This run uses the ASAP7 PDK with modified .lib files. The gates' delay, capacitance and power values were changed, so the results differ from those of the original ASAP7. The other PDK files (.lef, .gds, wire RC) are unchanged.

**src/rtl/mips_multicycle_control.sv**
```systemverilog
// Multicycle MIPS control unit: Moore FSM sequencing fetch/decode/execute/memory/writeback,
// driving ALU control, operand selects and memory/register strobes. PCWrite in BRANCH is the
// only output that looks at the ALU Zero flag.
module mips_multicycle_control #(
  parameter bit         ENABLE_BNE  = 1'b1,
  parameter logic [3:0] RESET_STATE = 4'd0
) (
  input  logic       clock,
  input  logic       reset,
  input  logic [5:0] Op,
  input  logic [5:0] Funct,
  input  logic       Zero,
  output logic [3:0] ALUctl,
  output logic       ALUSrcA,
  output logic [1:0] ALUSrcB,
  output logic [1:0] PCSource,
  output logic       PCWrite,
  output logic       IorD,
  output logic       MemRead,
  output logic       MemWrite,
  output logic       IRWrite,
  output logic       RegDst,
  output logic       MemtoReg,
  output logic       RegWrite,
  output logic       Illegal,
  output logic [3:0] State
);

  typedef enum logic [3:0] {
    StFetch   = 4'd0,
    StDecode  = 4'd1,
    StMemAdr  = 4'd2,
    StMemRd   = 4'd3,
    StMemWb   = 4'd4,
    StMemWr   = 4'd5,
    StExecR   = 4'd6,
    StAluWb   = 4'd7,
    StBranch  = 4'd8,
    StJump    = 4'd9,
    StImmEx   = 4'd10,
    StImmWb   = 4'd11,
    StIllegal = 4'd12
  } state_e;

  localparam logic [5:0] OpRType = 6'h00;
  localparam logic [5:0] OpJ     = 6'h02;
  localparam logic [5:0] OpBeq   = 6'h04;
  localparam logic [5:0] OpBne   = 6'h05;
  localparam logic [5:0] OpAddi  = 6'h08;
  localparam logic [5:0] OpSlti  = 6'h0A;
  localparam logic [5:0] OpLw    = 6'h23;
  localparam logic [5:0] OpSw    = 6'h2B;

  localparam logic [3:0] AluAnd = 4'd0;
  localparam logic [3:0] AluOr  = 4'd1;
  localparam logic [3:0] AluAdd = 4'd2;
  localparam logic [3:0] AluSub = 4'd6;
  localparam logic [3:0] AluSlt = 4'd7;
  localparam logic [3:0] AluNor = 4'd12;

  state_e     state_q, state_d;
  logic [3:0] r_ctl;
  logic       r_legal;

  // State register, asynchronously forced to the reset state.
  always_ff @(posedge clock or posedge reset) begin
    if (reset) begin
      state_q <= state_e'(RESET_STATE);
    end else begin
      state_q <= state_d;
    end
  end

  // R-type function decode; unknown functs add by default and are flagged illegal.
  always_comb begin
    r_ctl   = AluAdd;
    r_legal = 1'b1;
    case (Funct)
      6'h20:   r_ctl = AluAdd;
      6'h22:   r_ctl = AluSub;
      6'h24:   r_ctl = AluAnd;
      6'h25:   r_ctl = AluOr;
      6'h2A:   r_ctl = AluSlt;
      6'h27:   r_ctl = AluNor;
      default: r_legal = 1'b0;
    endcase
  end

  // Next-state and output decode of the current state; reset overrides all outputs.
  always_comb begin
    state_d  = StFetch;
    ALUctl   = 4'd0;
    ALUSrcA  = 1'b0;
    ALUSrcB  = 2'd0;
    PCSource = 2'd0;
    PCWrite  = 1'b0;
    IorD     = 1'b0;
    MemRead  = 1'b0;
    MemWrite = 1'b0;
    IRWrite  = 1'b0;
    RegDst   = 1'b0;
    MemtoReg = 1'b0;
    RegWrite = 1'b0;
    Illegal  = 1'b0;

    case (state_q)
      StFetch: begin
        MemRead = 1'b1;
        IRWrite = 1'b1;
        ALUSrcB = 2'd1;
        ALUctl  = AluAdd;
        PCWrite = 1'b1;
        state_d = StDecode;
      end
      StDecode: begin
        // Speculatively compute the branch target while the opcode is decoded.
        ALUSrcB = 2'd3;
        ALUctl  = AluAdd;
        case (Op)
          OpLw, OpSw:     state_d = StMemAdr;
          OpRType:        state_d = StExecR;
          OpBeq:          state_d = StBranch;
          OpBne:          state_d = ENABLE_BNE ? StBranch : StIllegal;
          OpJ:            state_d = StJump;
          OpAddi, OpSlti: state_d = StImmEx;
          default:        state_d = StIllegal;
        endcase
      end
      StMemAdr: begin
        ALUSrcA = 1'b1;
        ALUSrcB = 2'd2;
        ALUctl  = AluAdd;
        state_d = (Op == OpLw) ? StMemRd : StMemWr;
      end
      StMemRd: begin
        MemRead = 1'b1;
        IorD    = 1'b1;
        state_d = StMemWb;
      end
      StMemWb: begin
        RegWrite = 1'b1;
        MemtoReg = 1'b1;
        state_d  = StFetch;
      end
      StMemWr: begin
        MemWrite = 1'b1;
        IorD     = 1'b1;
        state_d  = StFetch;
      end
      StExecR: begin
        ALUSrcA = 1'b1;
        ALUctl  = r_ctl;
        state_d = r_legal ? StAluWb : StIllegal;
      end
      StAluWb: begin
        RegWrite = 1'b1;
        RegDst   = 1'b1;
        state_d  = StFetch;
      end
      StBranch: begin
        ALUSrcA  = 1'b1;
        ALUctl   = AluSub;
        PCSource = 2'd1;
        PCWrite  = (Op == OpBne) ? ~Zero : Zero;
        state_d  = StFetch;
      end
      StJump: begin
        PCSource = 2'd2;
        PCWrite  = 1'b1;
        state_d  = StFetch;
      end
      StImmEx: begin
        ALUSrcA = 1'b1;
        ALUSrcB = 2'd2;
        ALUctl  = (Op == OpSlti) ? AluSlt : AluAdd;
        state_d = StImmWb;
      end
      StImmWb: begin
        RegWrite = 1'b1;
        state_d  = StFetch;
      end
      StIllegal: begin
        Illegal = 1'b1;
        state_d = StFetch;
      end
      default: state_d = StFetch;
    endcase

    if (reset) begin
      ALUctl   = AluAdd;
      ALUSrcA  = 1'b0;
      ALUSrcB  = 2'd0;
      PCSource = 2'd0;
      PCWrite  = 1'b0;
      IorD     = 1'b0;
      MemRead  = 1'b0;
      MemWrite = 1'b0;
      IRWrite  = 1'b0;
      RegDst   = 1'b0;
      MemtoReg = 1'b0;
      RegWrite = 1'b0;
      Illegal  = 1'b0;
    end
  end

  assign State = state_q;

endmodule

```
**config.mk**
```make
export PLATFORM = asap7
export DESIGN_NAME = mips_multicycle_control
export DESIGN_NICKNAME = d
export VERILOG_FILES = /design/src/rtl/mips_multicycle_control.sv
export SDC_FILE = /design/constraint.sdc
export NUM_CORES = 1
export LEC_CHECK = 0
export ABC_AREA = 1
export BC_NLDM_LIB_FILES = /design/modified/asap7sc7p5t_AO_RVT_FF_nldm_211120.lib /design/modified/asap7sc7p5t_INVBUF_RVT_FF_nldm_220122.lib /design/modified/asap7sc7p5t_OA_RVT_FF_nldm_211120.lib /design/modified/asap7sc7p5t_SIMPLE_RVT_FF_nldm_211120.lib /design/modified/asap7sc7p5t_SEQ_RVT_FF_nldm_220123.lib
export BUFFER_PORTS_ARGS = -buffer_cell BUFx2_ASAP7_75t_R
export CAP_MARGIN = 20
export CORE_MARGIN = 1
export CORE_UTILIZATION = 46
export CORNER = BC
export CTS_BUF_LIST = BUFx8_ASAP7_75t_R
export DETAILED_ROUTE_END_ITERATION = 12
export GPL_ROUTABILITY_DRIVEN = 0
export PLACE_DENSITY = 0.81
export SYNTH_ARGS = -nofsm -noshare
export SYNTH_HDL_FRONTEND = slang
export SYNTH_SLANG_ARGS = --single-unit
```
**constraint.sdc**
```tcl
# times in ps, capacitances in fF
create_clock -name clock -period 176 [get_ports clock]
set_input_delay 35.2 -clock clock [delete_from_list [all_inputs] [get_ports clock]]
set_output_delay 35.2 -clock clock [all_outputs]
set_load 1 [all_outputs]
```
**asap7_excerpts/config.mk**
```make
# From asap7/config.mk (excerpt)
# A value set with ?= is a default, which the design's own settings replace.
export DONT_USE_CELLS          = *x1p*_ASAP7* *xp*_ASAP7*
export DONT_USE_CELLS          += SDF* ICG*
export PLACE_DENSITY ?= 0.60
export MIN_ROUTING_LAYER       ?= M2
export MIN_CLK_ROUTING_LAYER   ?= M4
export MAX_ROUTING_LAYER       ?= M7
```
**asap7_excerpts/tech.lef**
```lef
# From asap7/lef/asap7_tech_1x_201209.lef (excerpt)
LAYER M2
  TYPE ROUTING ;
  DIRECTION HORIZONTAL ;
  WIDTH 0.018 ;
  PITCH 0.045 0.036 ;
END M2
LAYER M3
  TYPE ROUTING ;
  DIRECTION VERTICAL ;
  PITCH 0.036 ;
  WIDTH 0.018 ;
END M3
LAYER M4
  TYPE ROUTING ;
  DIRECTION HORIZONTAL ;
  PITCH 0.048 ;
  WIDTH 0.024 ;
END M4
LAYER M5
  TYPE ROUTING ;
  DIRECTION VERTICAL ;
  PITCH 0.048 ;
  WIDTH 0.024 ;
END M5
LAYER M6
  TYPE ROUTING ;
  DIRECTION HORIZONTAL ;
  PITCH 0.064 ;
  WIDTH 0.032 ;
END M6
LAYER M7
  TYPE ROUTING ;
  DIRECTION VERTICAL ;
  PITCH 0.064 ;
  WIDTH 0.032 ;
  TYPE ROUTING ;
  DIRECTION VERTICAL ;
END M7
# From asap7/lef/asap7sc7p5t_28_R_1x_220121a.lef (excerpt)
SITE asap7sc7p5t
  CLASS CORE ;
  SIZE 0.054 BY 0.270 ;
END asap7sc7p5t
```
**asap7_excerpts/setRC.tcl**
```tcl
# From asap7/setRC.tcl (excerpt)
# Resistance in kohm and capacitance in fF, per um of wire. Final timing uses extracted values instead.
set_layer_rc -layer M2 -resistance 4.62311E-02 -capacitance 1.84542E-01
set_layer_rc -layer M3 -resistance 3.63251E-02 -capacitance 1.53955E-01
set_layer_rc -layer M4 -resistance 2.03083E-02 -capacitance 1.89434E-01
set_layer_rc -layer M5 -resistance 1.93005E-02 -capacitance 1.71593E-01
set_layer_rc -layer M6 -resistance 1.18619E-02 -capacitance 1.76146E-01
set_layer_rc -layer M7 -resistance 1.25311E-02 -capacitance 1.47030E-01
set_wire_rc -signal -resistance 3.23151E-02 -capacitance 1.73323E-01
set_wire_rc -clock -resistance 5.13971E-02 -capacitance 1.44549E-01
```
**asap7_excerpts/modified/cells.lib**
```liberty
/* Modified .lib (not the original ASAP7 values) */
/* Excerpt of the modified library that the flow read. Cells: for some kinds of gate, the type with
   the most total area after synthesis of run 1. Some cells of the worst setup path after layout of
   run 1 are included. Some of that path's arcs have their delay table, with only the index points
   near the path's slews and loads. Of an arc's conditions, only those that set its delay on the
   path are kept. Further tables are examples, with their first few index points only. Units and
   nominal conditions, the same in each file, are given once. Other cells, attributes and tables are
   omitted. */
/* /design/modified/asap7sc7p5t_AO_RVT_FF_nldm_211120.lib (modified) */
library (asap7sc7p5t_AO_RVT_FF_nldm_211120) {
  delay_model : table_lookup;
  capacitive_load_unit (1,ff);
  leakage_power_unit : "1pW";
  time_unit : "1ps";
  voltage_unit : "1V";
  nom_voltage : 0.77;
  lu_table_template (delay_template_7x7_x1) {
    variable_1 : input_net_transition;
    variable_2 : total_output_net_capacitance;
  }
  power_lut_template (power_template_7x7_x1) {
    variable_1 : input_transition_time;
    variable_2 : total_output_net_capacitance;
  }
  cell (AO21x1_ASAP7_75t_R) {
    area : 0.08748;
    leakage_power () {
      value : 52.4897;
    }
    pin (Y) {
      direction : output;
      function : "(A1 * A2) + (B)";
      internal_power () {
        related_pin : "B";
        when : "(!A1 * !A2)";
        rise_power (power_template_7x7_x1) {
          index_1 ("5, 10");
          index_2 ("0.72, 1.44");
          values ( \
            "0.112107, 0.117381", \
            "0.106724, 0.111064" \
          );
        }
      }
    }
    pin (A1) {
      direction : input;
      capacitance : 0.558007;
    }
    pin (A2) {
      direction : input;
      capacitance : 0.570756;
    }
    pin (B) {
      direction : input;
      capacitance : 0.571017;
    }
  }
  cell (AOI21x1_ASAP7_75t_R) {
    area : 0.11664;
    pin (Y) {
      direction : output;
      function : "(!A1 * !B) + (!A2 * !B)";
      timing () {
        related_pin : "B";
        timing_sense : negative_unate;
        timing_type : combinational;
        when : "(A1 * !A2)";
        cell_rise (delay_template_7x7_x1) {
          index_1 ("5, 10, 20, 40");
          index_2 ("1.44, 2.88");
          values ( \
            "9.56499, 13.3613", \
            "11.0722, 14.8459", \
            "13.9932, 18.0606", \
            "17.9991, 23.3273" \
          );
        }
      }
    }
    pin (A1) {
      direction : input;
      capacitance : 1.11581;
    }
    pin (A2) {
      direction : input;
      capacitance : 0.980793;
    }
    pin (B) {
      direction : input;
      capacitance : 1.11746;
    }
  }
}
/* /design/modified/asap7sc7p5t_INVBUF_RVT_FF_nldm_220122.lib (modified) */
library (asap7sc7p5t_INVBUF_RVT_FF_nldm_211120) {
  lu_table_template (delay_template_7x7_x1) {
    variable_1 : input_net_transition;
    variable_2 : total_output_net_capacitance;
  }
  cell (BUFx12f_ASAP7_75t_R) {
    area : 0.26244;
    leakage_power () {
      value : 328.772;
    }
    pin (Y) {
      direction : output;
      function : "A";
    }
    pin (A) {
      direction : input;
      capacitance : 2.70582;
    }
  }
  cell (BUFx2_ASAP7_75t_R) {
    area : 0.0729;
    pin (Y) {
      direction : output;
      function : "A";
      timing () {
        related_pin : "A";
        timing_sense : positive_unate;
        timing_type : combinational;
        cell_fall (delay_template_7x7_x1) {
          index_1 ("20, 40");
          index_2 ("1.44, 2.88, 5.76");
          values ( \
            "17.7954, 19.9718, 23.6849", \
            "22.4548, 24.758, 28.5978" \
          );
        }
      }
    }
    pin (A) {
      direction : input;
      capacitance : 0.600124;
    }
  }
  cell (BUFx3_ASAP7_75t_R) {
    area : 0.08748;
    pin (Y) {
      direction : output;
      function : "A";
      timing () {
        related_pin : "A";
        timing_sense : positive_unate;
        timing_type : combinational;
        cell_rise (delay_template_7x7_x1) {
          index_1 ("5, 10, 20");
          index_2 ("1.44, 2.88, 5.76");
          values ( \
            "11.3671, 13.0053, 15.8451", \
            "12.8652, 14.482, 17.3111", \
            "15.509, 17.1451, 19.9865" \
          );
        }
        cell_fall (delay_template_7x7_x1) {
          index_1 ("10, 20, 40");
          index_2 ("2.88, 5.76, 11.52");
          values ( \
            "15.0928, 17.7482, 22.4518", \
            "18.1117, 20.7721, 25.4882", \
            "22.7296, 25.508, 30.317" \
          );
        }
      }
    }
    pin (A) {
      direction : input;
      capacitance : 0.721254;
    }
  }
  cell (INVx1_ASAP7_75t_R) {
    area : 0.04374;
    leakage_power () {
      value : 19.8959;
    }
    pin (Y) {
      direction : output;
      function : "!A";
      timing () {
        related_pin : "A";
        timing_sense : negative_unate;
        timing_type : combinational;
        cell_rise (delay_template_7x7_x1) {
          index_1 ("5, 10, 20");
          index_2 ("0.72, 1.44, 2.88");
          values ( \
            "8.03097, 11.0846, 17.0642", \
            "10.3164, 13.685, 19.6376", \
            "13.5507, 18.0252, 25.0759" \
          );
        }
      }
    }
    pin (A) {
      direction : input;
      capacitance : 0.772599;
    }
  }
}
/* /design/modified/asap7sc7p5t_OA_RVT_FF_nldm_211120.lib (modified) */
library (asap7sc7p5t_OA_RVT_FF_nldm_211120) {
  lu_table_template (delay_template_7x7_x1) {
    variable_1 : input_net_transition;
    variable_2 : total_output_net_capacitance;
  }
  cell (OAI21x1_ASAP7_75t_R) {
    area : 0.11664;
    leakage_power () {
      value : 82.4171;
    }
    pin (Y) {
      direction : output;
      function : "(!A1 * !A2) + (!B)";
      timing () {
        related_pin : "A1";
        timing_sense : negative_unate;
        timing_type : combinational;
        cell_rise (delay_template_7x7_x1) {
          index_1 ("5, 10, 20");
          index_2 ("0.72, 1.44");
          values ( \
            "7.39538, 9.25384", \
            "8.85563, 10.6849", \
            "11.2926, 13.5553" \
          );
        }
      }
    }
    pin (A1) {
      direction : input;
      capacitance : 1.35074;
    }
    pin (A2) {
      direction : input;
      capacitance : 1.17602;
    }
    pin (B) {
      direction : input;
      capacitance : 1.50299;
    }
  }
}
/* /design/modified/asap7sc7p5t_SIMPLE_RVT_FF_nldm_211120.lib (modified) */
library (asap7sc7p5t_SIMPLE_RVT_FF_nldm_250407) {
  lu_table_template (delay_template_7x7) {
    variable_1 : input_net_transition;
    variable_2 : total_output_net_capacitance;
  }
  power_lut_template (power_template_7x7) {
    variable_1 : input_transition_time;
    variable_2 : total_output_net_capacitance;
  }
  cell (AND2x2_ASAP7_75t_R) {
    area : 0.08748;
    cell_leakage_power : 95.0451;
    leakage_power () {
      value : 95.0451;
    }
    pin (Y) {
      direction : output;
      function : "(A * B)";
      internal_power () {
        related_pin : "B";
        rise_power (power_template_7x7) {
          index_1 ("5, 10, 20");
          index_2 ("1.44, 2.88");
          values ( \
            "0.739167, 0.76385", \
            "0.72799, 0.749565", \
            "0.713924, 0.727269" \
          );
        }
      }
    }
    pin (A) {
      direction : input;
      capacitance : 0.593803;
    }
    pin (B) {
      direction : input;
      capacitance : 0.605862;
    }
  }
  cell (AND3x1_ASAP7_75t_R) {
    area : 0.08748;
    pin (Y) {
      direction : output;
      function : "(A * B * C)";
      timing () {
        related_pin : "C";
        timing_sense : positive_unate;
        timing_type : combinational;
        cell_fall (delay_template_7x7) {
          index_1 ("5, 10, 20");
          index_2 ("1.44, 2.88");
          values ( \
            "14.5789, 18.4272", \
            "16.4085, 20.265", \
            "19.5741, 23.4649" \
          );
        }
      }
    }
    pin (A) {
      direction : input;
      capacitance : 0.685988;
    }
    pin (B) {
      direction : input;
      capacitance : 0.643069;
    }
    pin (C) {
      direction : input;
      capacitance : 0.677688;
    }
  }
  cell (NAND2x1_ASAP7_75t_R) {
    area : 0.08748;
    cell_leakage_power : 56.2276;
    leakage_power () {
      value : 56.2276;
    }
    pin (Y) {
      direction : output;
      function : "(!A) + (!B)";
      timing () {
        related_pin : "A";
        timing_sense : negative_unate;
        timing_type : combinational;
        cell_rise (delay_template_7x7) {
          index_1 ("5, 10");
          index_2 ("0.72, 1.44");
          values ( \
            "13.8038, 17.3678", \
            "16.7213, 20.3066" \
          );
        }
      }
    }
    pin (A) {
      direction : input;
      capacitance : 1.23004;
    }
    pin (B) {
      direction : input;
      capacitance : 1.23183;
    }
  }
  cell (NOR2x1_ASAP7_75t_R) {
    area : 0.08748;
    cell_leakage_power : 56.4237;
    leakage_power () {
      value : 56.4237;
    }
    pin (Y) {
      direction : output;
      function : "(!A * !B)";
    }
    pin (A) {
      direction : input;
      capacitance : 1.15481;
    }
    pin (B) {
      direction : input;
      capacitance : 1.17044;
    }
  }
  cell (NOR3x1_ASAP7_75t_R) {
    area : 0.16038;
    pin (Y) {
      direction : output;
      function : "(!A * !B * !C)";
      timing () {
        related_pin : "A";
        timing_sense : negative_unate;
        timing_type : combinational;
        cell_fall (delay_template_7x7) {
          index_1 ("5, 10, 20");
          index_2 ("0.72, 1.44");
          values ( \
            "11.8952, 15.29", \
            "14.4638, 17.8641", \
            "17.8424, 22.3662" \
          );
        }
      }
    }
    pin (A) {
      direction : input;
      capacitance : 1.52134;
    }
    pin (B) {
      direction : input;
      capacitance : 1.48028;
    }
    pin (C) {
      direction : input;
      capacitance : 1.43863;
    }
  }
  cell (OR2x2_ASAP7_75t_R) {
    area : 0.08748;
    cell_leakage_power : 118.547;
    leakage_power () {
      value : 118.547;
    }
    pin (Y) {
      direction : output;
      function : "(A) + (B)";
      timing () {
        related_pin : "A";
        timing_sense : positive_unate;
        timing_type : combinational;
        cell_rise (delay_template_7x7) {
          index_1 ("5, 10, 20");
          index_2 ("1.44, 2.88");
          values ( \
            "15.4264, 17.9701", \
            "17.112, 19.6491", \
            "20.2888, 22.8258" \
          );
        }
      }
    }
    pin (A) {
      direction : input;
      capacitance : 0.516707;
    }
    pin (B) {
      direction : input;
      capacitance : 0.514838;
    }
  }
  cell (TIEHIx1_ASAP7_75t_R) {
    area : 0.04374;
    cell_leakage_power : 0.752416;
    leakage_power () {
      value : 0.752416;
    }
    pin (H) {
      direction : output;
      function : "1";
    }
  }
}
/* /design/modified/asap7sc7p5t_SEQ_RVT_FF_nldm_220123.lib (modified) */
library (asap7sc7p5t_SEQ_RVT_FF_nldm_220123) {
  lu_table_template (delay_template_7x7) {
    variable_1 : input_net_transition;
    variable_2 : total_output_net_capacitance;
  }
  power_lut_template (passive_power_template_7x1) {
    variable_1 : input_transition_time;
  }
  cell (DFFASRHQNx1_ASAP7_75t_R) {
    area : 0.37908;
    leakage_power () {
      value : 175.417;
    }
    pin (QN) {
      direction : output;
      function : "IQN";
      timing () {
        related_pin : "CLK";
        timing_sense : non_unate;
        timing_type : rising_edge;
        cell_fall (delay_template_7x7) {
          index_1 ("5, 10");
          index_2 ("0.72, 1.44");
          values ( \
            "41.6355, 46.1024", \
            "43.3822, 47.8548" \
          );
        }
      }
    }
    pin (CLK) {
      direction : input;
      capacitance : 0.56353;
      internal_power () {
        when : "(!D * !RESETN * !SETN * !QN)";
        rise_power (passive_power_template_7x1) {
          index_1 ("5, 10");
          values ( \
            "0.40809, 0.402185" \
          );
        }
      }
    }
    pin (D) {
      direction : input;
      capacitance : 0.69824;
    }
    pin (RESETN) {
      direction : input;
      capacitance : 0.899258;
    }
    pin (SETN) {
      direction : input;
      capacitance : 1.3042;
    }
    ff (IQN,IQNN) {
      clear : "!SETN";
      clocked_on : "CLK";
      next_state : "!D";
      preset : "!RESETN";
    }
  }
}
```
The following results are with the modified .lib, not the original.
Yosys cells after proc, flatten, opt, wreduce, memory -nomap -nowiden
Cells that the tools add are included.

operators by class
  equality and inequality tests = 25
  multiplexer cells = 34
  bitwise operators = 1
  reductions and logical operators = 13

operators with widths
  operator            count
  $eq 6x6->1 const B  8
  $pmux 4 s5          2
  $pmux 4 s6          1
  $mux 1              21
  $eq 4x4->1 const B  5
  $eq 4x3->1 const B  4
  $pmux 4 s4          1
  $reduce_or 2->1     7
  $eq 6x3->1 const B  2
  $eq 6x4->1 const B  2
  $eq 4x2->1 const B  2
  $mux 4              2
  $eq 6x2->1 const B  1
  $logic_not 6->1     1
  $mux 3              2
  $pmux 2 s3          1
  $reduce_or 3->1     2
  $reduce_or 6->1     1
  $eq 4x1->1 const B  1
  $logic_not 4->1     1
  $mux 2              2
  $pmux 2 s2          1
  $reduce_or 4->1     1
  $pmux 1 s2          1
  $not 1->1           1

storage, ports and cells
  bits in registers = 4
  input port bits = 15
  output and inout bits = 22
  logic and storage cells = 74

Depth between registers and ports, before layout
Gate-level depths: netlist of run 1.

  word-level depth = 5
  gate-level depth with buffers = 7
  gate-level depth less buffers = 6

Worst setup path before layout of run 1
OpenSTA, ideal clock, no wires.

  path kind = flip-flop to output port
  start = reg state_q[1], in the netlist State[1]
  end = out ALUctl[1]
  arrival = 165.3 ps
  required time = 140.8 ps
  path slack = -24.5 ps
  stages on the path, launching flop included = 8
  path buffers = 1
  cell sequence = DFFASRHQNx1 > BUFx12f > INVx8 > AND3x2 > AND2x4 > INVx4 > OA21x2 > NAND2x2

between the ends
  word-level cells in the longest chain between the ends = 4
  elaborated cells between the ends (all ways) = 9
  classes of those cells = eq/ne (5); mux (2); reduce/logical (2)

RTL lines
  element                                   line  source
  start: declaration                        61    state_e state_q, state_d;
  start signal: assignment                  68    state_q <= state_e'(RESET_STATE);
  start signal: assignment                  70    state_q <= state_d;
  $eq 4x1->1, or another cell as far along  106   case (state_q)
  $reduce_or 3->1 (no source line)          -
  $pmux 4 s4 *                              106
  $mux 4 *                                  189   if (reset) begin
  end: declaration                          13    output logic [3:0] ALUctl,

Mark *: on every way between the ends. The rest lies on a longest branch, timed or not.

Worst setup path after layout of run 1
  start = reg state_q[1], in the netlist State[1]
  end = out ALUSrcB[1]

between the ends
  word-level cells in the longest chain between the ends = 4
  elaborated cells between the ends (all ways) = 7
  classes of those cells = eq/ne (3); mux (2); reduce/logical (2)

RTL lines
  element                                   line  source
  $eq 4x4->1 or $eq 4x2->1 (tied branches)  106
  $reduce_or 2->1 (no source line)          -
  $pmux 2 s3 *                              106
  $mux 2 *                                  189
  end: declaration                          15    output logic [1:0] ALUSrcB,

Marked as above.

Use of the excerpt's cells after synthesis of run 1
cells by type
  cell type                      count  area (um^2)
  DFFASRHQNx1                    4      1.516
  AND2x2                         15     1.312
  AND3x1                         15     1.312
  AO21x1                         8      0.700
  NAND2x1                        8      0.700
  OAI21x1                        6      0.700
  NOR2x1                         7      0.612
  AOI21x1                        4      0.467
  INVx1                          10     0.437
  OR2x2                          5      0.437
  BUFx12f                        1      0.262
  NOR3x1                         1      0.160
  TIEHIx1                        1      0.044
  types not in the excerpt (16)  29     3.237
  total                          114    11.897

Worst setup path after layout of run 1, arc by arc
Extracted parasitics: loads include the wires, and delays are computed at the effective capacitance, not at the whole load.

start of the path
  path kind = flip-flop to output port
  launch clock arrival = 29.9 ps

arc by arc
  cell type    timing arc  edge in and out  input wire delay (ps)  input slew (ps)  fanout  load (fF)  arc delay (ps)  arrival at the output (ps)
  DFFASRHQNx1  CLK->QN     rise->fall       0.0                    6.5              1       0.78       42.5            72.4
  BUFx3        A->Y        fall->fall       0.1                    16.5             2       6.76       20.3            92.8
  BUFx3        A->Y        fall->fall       0.3                    14.9             7       7.48       20.4            113.5
  AND3x1       C->Y        fall->fall       0.6                    16.1             2       2.41       20.8            134.9
  AOI21x1      B->Y        fall->rise       0.3                    16.6             2       2.12       14.8            150.0
  BUFx3        A->Y        rise->rise       0.4                    19.6             1       1.93       15.9            166.3
  NOR3x1       A->Y        rise->fall       0.2                    7.5              1       0.66       12.9            179.4
  BUFx2        A->Y        fall->fall       0.0                    23.0             1       1.54       18.6            198.0

end of the path
  arrival = 198.2 ps
  required time = 140.8 ps
  path slack = -57.4 ps

The following results are with the modified .lib, not the original.
==> flow_summary.json, run 1 <==
{
  "period_share": 1.33,
  "finalPower_mw": 0.796,
  "fmax_ghz": 4.28,
  "peakVddDrop_mv": 29.1,
  "slowest_delay_ps": 43,
  "hold_class": "input pin to asynchronous set/reset pin",
  "overflow": 0,
  "synth_top_area_cell": "DFFASRHQNx1",
  "yosys_most_used_dff": "DFFASRHQNx1",
  "numCtsBuffers": 3,
  "core_region_area_sq_um": 24.4,
  "grt_first_pass_wirelength_um": 580,
  "root_buffer": "BUFx8",
  "area_growth_pct": 71.9,
  "wl_m3_um": 207,
  "finalSetupTns_ps": -897,
  "async_reset_ff_frac": 1.00,
  "synth_seq_area_share": 0.127,
  "cts_tree": "built",
  "violations": "negative setup slack",
  "finalClockSkew_ps": 0.422,
  "setup_viol": 24,
  "r2r_cells": 7,
  "critical_path.cell_chain": "BUFx3, BUFx3, AND3x1, AOI21x1, BUFx3, NOR3x1, BUFx2",
  "cap_viol_max_count": 0,
  "final_cell_area_sq_um": 20.5,
  "avgSynthCellArea_sq_um": 0.104,
  "final_layout_size_suffix_gt1_frac": 0.617,
  "synth.area.top_cells": "DFFASRHQNx1 (13%), AND2x2 (11%), AND3x1 (11%)",
  "reg2reg_to": "State[2]$_DFF_PP0_",
  "outcome": "complete, but fails checks",
  "final.fill_count": 126,
  "required_ps": 141,
  "crit_type": "flop to output port",
  "dpl_cell_area_sq_um": 18.9,
  "tightest_slew_ps": 44.3,
  "netlist_instances": 114,
  "instances_no_fill": 232,
  "die_area_sq_um": 50.2,
  "grt_setup_unrepaired": "yes",
  "power.leakage_nw": 11.9,
  "r2r_slack_ps": -20,
  "powerDensity_nw_per_um2": 38900,
  "dp.cells": 226,
  "critPathMaxFanout": 7,
  "slowest_stage": "DFFASRHQNx1",
  "grt_max_degree": 8,
  "crit_top_cell": "BUFx3",
  "cp-start-kind": "flop",
  "final_cell_mix": "BUFx3 (46), BUFx2 (29), AND3x1 (14)",
  "drt_iter0_markers": 14,
  "htree_levels": 1,
  "clock_latency_ps": 30,
  "grt_pass1_vias": 1340,
  "endpoint": "ALUSrcB[1]",
  "start_util": 0.487,
  "m4_length_um": 36,
  "num_io_pins": 37,
  "worstSetupStartpoint": "State[1]$_DFF_PP0_",
  "yosys_warnings": 1,
  "final_common_cell": "BUFx3",
  "finalMaxSlewViolations": 0,
  "fin_crit_ps": 233,
  "vias": 1340,
  "diodes": 0,
  "crit_path_end_kind": "output port",
  "r2r_start": "State[1]$_DFF_PP0_",
  "synth_cell_types": 29,
  "cts_hold_buf": 0,
  "rows": 18,
  "multiInputGateArea_sq_um": 9.52,
  "clkTransAtPathRegs_ps": 7,
  "yosysTopAreaCellShare": 0.127,
  "cp.arrival_ps": 198,
  "nets": 213,
  "m2_length_um": 110,
  "grt_usage": 0.0897,
  "drt_pass1_iterations": 2,
  "routed_wl_um": 364,
  "ys_seq_elements": 4,
  "relSlewSlack": 0.862,
  "cts_sinks": 4,
  "worst_slack_ps": -57.4,
  "wl_per_cell_um": 1.57,
  "ff_latch_area_sq_um": 1.52,
  "dp_hpwl_um": 294,
  "io_buffers": 36,
  "largest_reg_flops": 4,
  "vias_per_cell": 5.78,
  "die_height_um": 7.09,
  "die_x_um": 7.09,
  "antenna_left": 0,
  "netlist_area_sq_um": 11.9,
  "drc_errors": 0,
  "clk_path_buf_depth": 2,
  "finalHoldViolations": 0
}
[routing by layer]
layer / vias to the layer above / share of wire / GRT usage
M1: 546 / - / -
M3: 97 / 0.57 / 0.224
M6: 0 / 0 / 0
M7: - / 0 / 0
M4: 22 / 0.099 / 0.0326
M2: 675 / 0.30 / 0.154
M5: 0 / 0.025 / 0.0171
[through the flow]
stage	setup WS, ps	hold WS, ps	util
2_1_floorplan	-19.2	30.8	-
4_1_cts	-55.2	26.6	0.829
3_3_place_gp	-23.1	57.7	0.775
3_5_place_dp	-26.1	58.4	0.775
6_report	-57.4	30.8	0.838
5_1_grt	-62.1	30.7	0.838
[logic make-up (layout without fill, tap and decap cells)]
logic type,Yosys count,in the layout,synth area share
buf+inv,20,99,0.121
other cells,1,4,0.00368
compound gates,27,27,0.259
flops,4,4,0.127
simple gates,62,62,0.489
[area by class of cell]
| class | instances | area share |
|---|---|---|
| multi-input cells | 89 | 0.465 |
| repair buffers | 78 | 0.320 |
| flip-flops and latches | 4 | 0.0741 |
| inverters | 18 | 0.0549 |
| well taps | 36 | 0.0513 |
| clock buffers | 3 | 0.0257 |
| tie cells | 4 | 0.00855 |
[Yosys cell counts (2+ instances only)]
| master | instances |
|---|---|
| AND2x2 | 15 |
| AND3x1 | 15 |
| AND3x2 | 2 |
| AND4x1 | 3 |
| AO21x1 | 8 |
| AO32x1 | 2 |
| AOI211x1 | 3 |
| AOI21x1 | 4 |
| DFFASRHQNx1 | 4 |
| INVx1 | 10 |
| INVx2 | 3 |
| INVx3 | 3 |
| NAND2x1 | 8 |
| NOR2x1 | 7 |
| OA21x2 | 3 |
| OAI21x1 | 6 |
| OR2x2 | 5 |
| OR3x1 | 2 |
[report_power, final]
group | total, mW | switching [mW] | leakage (nW) | internal [mW]
Combinational | 0.594 | 0.235 | 11.3 | 0.359
Clock | 0.129 | 0.0179 | 0.288 | 0.111
Sequential | 0.0732 | 0.0129 | 0.398 | 0.0603
Total | 0.796 | 0.266 | 11.9 | 0.531
[timing repair]
action | in CTS | in global routing
gates resized for setup | 17 | 3
setup endpoints to repair | 24 | 24
gates cloned | 0 | 0
pin swaps | 3 | 4
setup buffers | 3 | 1
endpoints found under the hold margin | 0 | 0
[worst max-delay path: cells and delay by family (launching register included)]
family,cells,cell delay [ps]
buf+inv,4,75
simple gates,2,34
compound gates,1,15
flops,1,43
[worst min path at each step]
| stage | from | end | slack (ps) | cells past startpoint |
|---|---|---|---|---|
| 6_report | reset | State[0]$_DFF_PP0_ | 31 | 3 |
| 2_1_floorplan | reset | State[0]$_DFF_PP0_ | 31 | 1 |
| 4_1_cts | reset | State[0]$_DFF_PP0_ | 27 | 3 |
| 3_5_place_dp | reset | State[1]$_DFF_PP0_ | 58 | 3 |
| 3_3_place_gp | reset | State[1]$_DFF_PP0_ | 58 | 3 |
| 5_1_grt | reset | State[0]$_DFF_PP0_ | 31 | 3 |
(Power assumes the default switching activity.)
==> run 2, diff against run 1 <==
--- a/config.mk
+++ b/config.mk
@@ -5,7 +5,6 @@
 export SDC_FILE = /design/constraint.sdc
 export NUM_CORES = 1
 export LEC_CHECK = 0
-export ABC_AREA = 1
 export BC_NLDM_LIB_FILES = /design/modified/asap7sc7p5t_AO_RVT_FF_nldm_211120.lib /design/modified/asap7sc7p5t_INVBUF_RVT_FF_nldm_220122.lib /design/modified/asap7sc7p5t_OA_RVT_FF_nldm_211120.lib /design/modified/asap7sc7p5t_SIMPLE_RVT_FF_nldm_211120.lib /design/modified/asap7sc7p5t_SEQ_RVT_FF_nldm_220123.lib
 export BUFFER_PORTS_ARGS = -buffer_cell BUFx2_ASAP7_75t_R
 export CAP_MARGIN = 20
@@ -16,6 +15,7 @@
 export DETAILED_ROUTE_END_ITERATION = 12
 export GPL_ROUTABILITY_DRIVEN = 0
 export PLACE_DENSITY = 0.81
+export REMOVE_ABC_BUFFERS = 1
 export SYNTH_ARGS = -nofsm -noshare
 export SYNTH_HDL_FRONTEND = slang
 export SYNTH_SLANG_ARGS = --single-unit
The following results are with the modified .lib, not the original.
==> run 2 against run 1 <==
Against the previous run: the flow still finishes with violations (negative setup slack); via count rose by 6.0%; synthesized cell count decreased by 3.5%; die area is 0.25% lower; clock skew is essentially flat; non-clock buffer count increased by 3; clock-buffer cell count did not move; combinational power rose by 28%; core utilization up 0.96 points; first-iteration DRC count grew to 2.9 times the previous value; clock power is essentially flat; sequential power fell by 1%; critical path type unchanged; highest routed layer unchanged.
==> flow_summary.json, run 2 <==
{
  "overflow": 0,
  "avgSynthCellArea_sq_um": 0.108,
  "wl_per_cell_um": 1.79,
  "cp-start-kind": "flop",
  "rows": 18,
  "yosys_warnings": 1,
  "synth_commonest_cells": "INVx1 (14), AND2x2 (11), AND3x1 (9), OA21x2 (7)",
  "drc_errors": 0,
  "crit_path_end_kind": "output port",
  "die_height_um": 7.08,
  "power.leakage_nw": 12.1,
  "root_buffer": "BUFx8",
  "worst_slack_ps": -55.0,
  "critPathMaxFanout": 10,
  "grt_max_degree": 11,
  "crit_type": "flop to output port",
  "yosysMostFrequentCell": "INVx1",
  "dp_hpwl_um": 288,
  "netlist_instances": 110,
  "cts_tree": "built",
  "synth_comb_area_leader": "simple AND/OR/NAND/NOR gates",
  "worstSetupStartpoint": "State[2]$_DFF_PP0_",
  "htree_levels": 1,
  "r2r_cells": 7,
  "fmax_ghz": 4.33,
  "yosysTopAreaCellShare": 0.128,
  "finalHoldViolations": 0,
  "diodes": 0,
  "final.fill_count": 107,
  "endpoint": "RegWrite",
  "seqPwrFrac": 0.075,
  "switching_power_mw": 0.299,
  "r2r_start": "State[1]$_DFF_PP0_",
  "core_region_area_sq_um": 24.4,
  "finalMaxSlewViolations": 0,
  "antenna_left": 0,
  "synth-simple-area-share": 0.443,
  "clkTransAtPathRegs_ps": 7,
  "drt_pass1_iterations": 3,
  "period_share": 1.31,
  "start_util": 0.486,
  "required_ps": 141,
  "vias": 1421,
  "grt_pass1_vias": 1358,
  "netlist_area_sq_um": 11.9,
  "grt_usage": 0.0993,
  "fin_crit_ps": 231,
  "tightest_slew_ps": 46.3,
  "yosys_most_used_dff": "DFFASRHQNx1",
  "synth_top_area_cell": "DFFASRHQNx1",
  "final_cell_mix": "BUFx3 (48), BUFx2 (21), INVx1 (14)",
  "hold_slack_ps": 24.6,
  "outcome": "complete, but fails checks",
  "synth_cell_types": 35,
  "largest_reg_flops": 4,
  "die_x_um": 7.08,
  "finalPower_mw": 0.965,
  "drt_iter0_markers": 41,
  "async_reset_ff_frac": 1.00,
  "r2r_slack_ps": -6,
  "powerDensity_nw_per_um2": 46600,
  "grt_first_pass_wirelength_um": 619,
  "final_layout_size_suffix_gt1_frac": 0.646,
  "pwr-share-comb": 0.790,
  "dp_slack_ps": -23.4,
  "vias_per_cell": 6.23,
  "relSlewSlack": 0.855,
  "swShare": 0.310,
  "cp.arrival_ps": 196,
  "io_buffers": 36,
  "p_int_mw": 0.666,
  "finalClockSkew_ps": 0.446,
  "synth_compound_area_frac": 0.230,
  "ys_seq_elements": 4,
  "nets": 209,
  "violations": "negative setup slack",
  "grt_setup_unrepaired": "yes",
  "synth.area.top_cells": "DFFASRHQNx1 (13%), AND2x2 (8.1%), AND3x1 (6.6%)",
  "synthXorXnorAreaFrac": 0.0541,
  "clockPowerShare": 0.135,
  "synthAdderAreaFrac": 0,
  "cap_viol_max_count": 0,
  "cts_sinks": 4,
  "clock_latency_ps": 30,
  "numCtsBuffers": 3,
  "final_common_cell": "BUFx3",
  "area_growth_pct": 74.5,
  "routed_wl_um": 409,
  "die_area_sq_um": 50.1,
  "peakVddDrop_mv": 26.0,
  "clk_path_buf_depth": 2,
  "setup_viol": 23,
  "synth_seq_area_share": 0.128,
  "hold_class": "input pin to asynchronous set/reset pin",
  "num_io_pins": 37,
  "reg2reg_to": "State[0]$_DFF_PP0_"
}
==> run 2: cell type report <==
cell class / instances / area [sq um] / share of cell area
Clock buffer: 3 / 0.525 / 0.0254
Inverter: 20 / 1.09 / 0.0529
Multi-Input combinational cell: 80 / 8.85 / 0.428
Sequential cell: 4 / 1.52 / 0.0733
Tap cell: 36 / 1.05 / 0.0507
Tie cell: 4 / 0.175 / 0.00846
Timing Repair Buffer: 81 / 7.48 / 0.362
==> run 2: worst min path at each step <==
stage	startpoint	to	slack [ps]	cells after the start
after floorplan	reset	State[0]$_DFF_PP0_	31	1
after global placement	reset	State[2]$_DFF_PP0_	53	3
after detailed placement	reset	State[2]$_DFF_PP0_	53	3
after CTS	reset	State[2]$_DFF_PP0_	22	3
after global routing	reset	State[2]$_DFF_PP0_	26	3
final	reset	State[2]$_DFF_PP0_	25	3
==> run 2: critical path, cell delays in order (launching register included) <==
cell	delay (ps)
DFFASRHQNx1	47
BUFx6f	19
BUFx6f	17
INVx3	11
AND2x2	19
AO32x1	19
AND2x2	16
BUFx2	13
==> run 2: through the flow <==
| step | std cells | util | instance area [sq um] | setup TNS (ps) |
|---|---|---|---|---|
| after CTS | 222 | 0.817 | 19.9 | -772 |
| after detailed placement | 213 | 0.744 | 18.2 | -199 |
| after floorplan | 108 | - | 11.4 | -689 |
| after global placement | 213 | 0.744 | 18.2 | -167 |
| final | 228 | 0.848 | 20.7 | -845 |
| after global routing | 228 | 0.848 | 20.7 | -934 |
==> run 2: timing repair <==
action                                  CTS  global route
cloned                                    1             0
endpoints found under the setup margin   22            23
pin swaps                                16            10
resized for setup                        25             8
setup buffers                             5             7
hold buffers                              0             0
==> run 2: cell families after synthesis <==
logic type / Yosys count
compound gates: 23
xor+xnor: 4
buf+inv: 25
flops: 4
other cells: 1
simple gates: 53
==> run 2: power by group through the flow <==
stage	registers, mW	logic (mW)	clock network (mW)
6_report	0.0724	0.762	0.130
5_1_grt	0.0734	0.778	0.132
4_1_cts	0.0722	0.668	0.130
3_5_place_dp	0.0700	0.570	0
3_3_place_gp	0.0698	0.562	0
2_1_floorplan	0.122	0.258	0
==> run 2: per-layer routing <==
layer	GRT usage	vias to the layer above	wire, um
M2	0.186	739	126
M5	0.0341	0	19
M6	0	0	0
M1	-	553	-
M7	0	-	0
M4	0.0384	24	46
M3	0.222	105	217
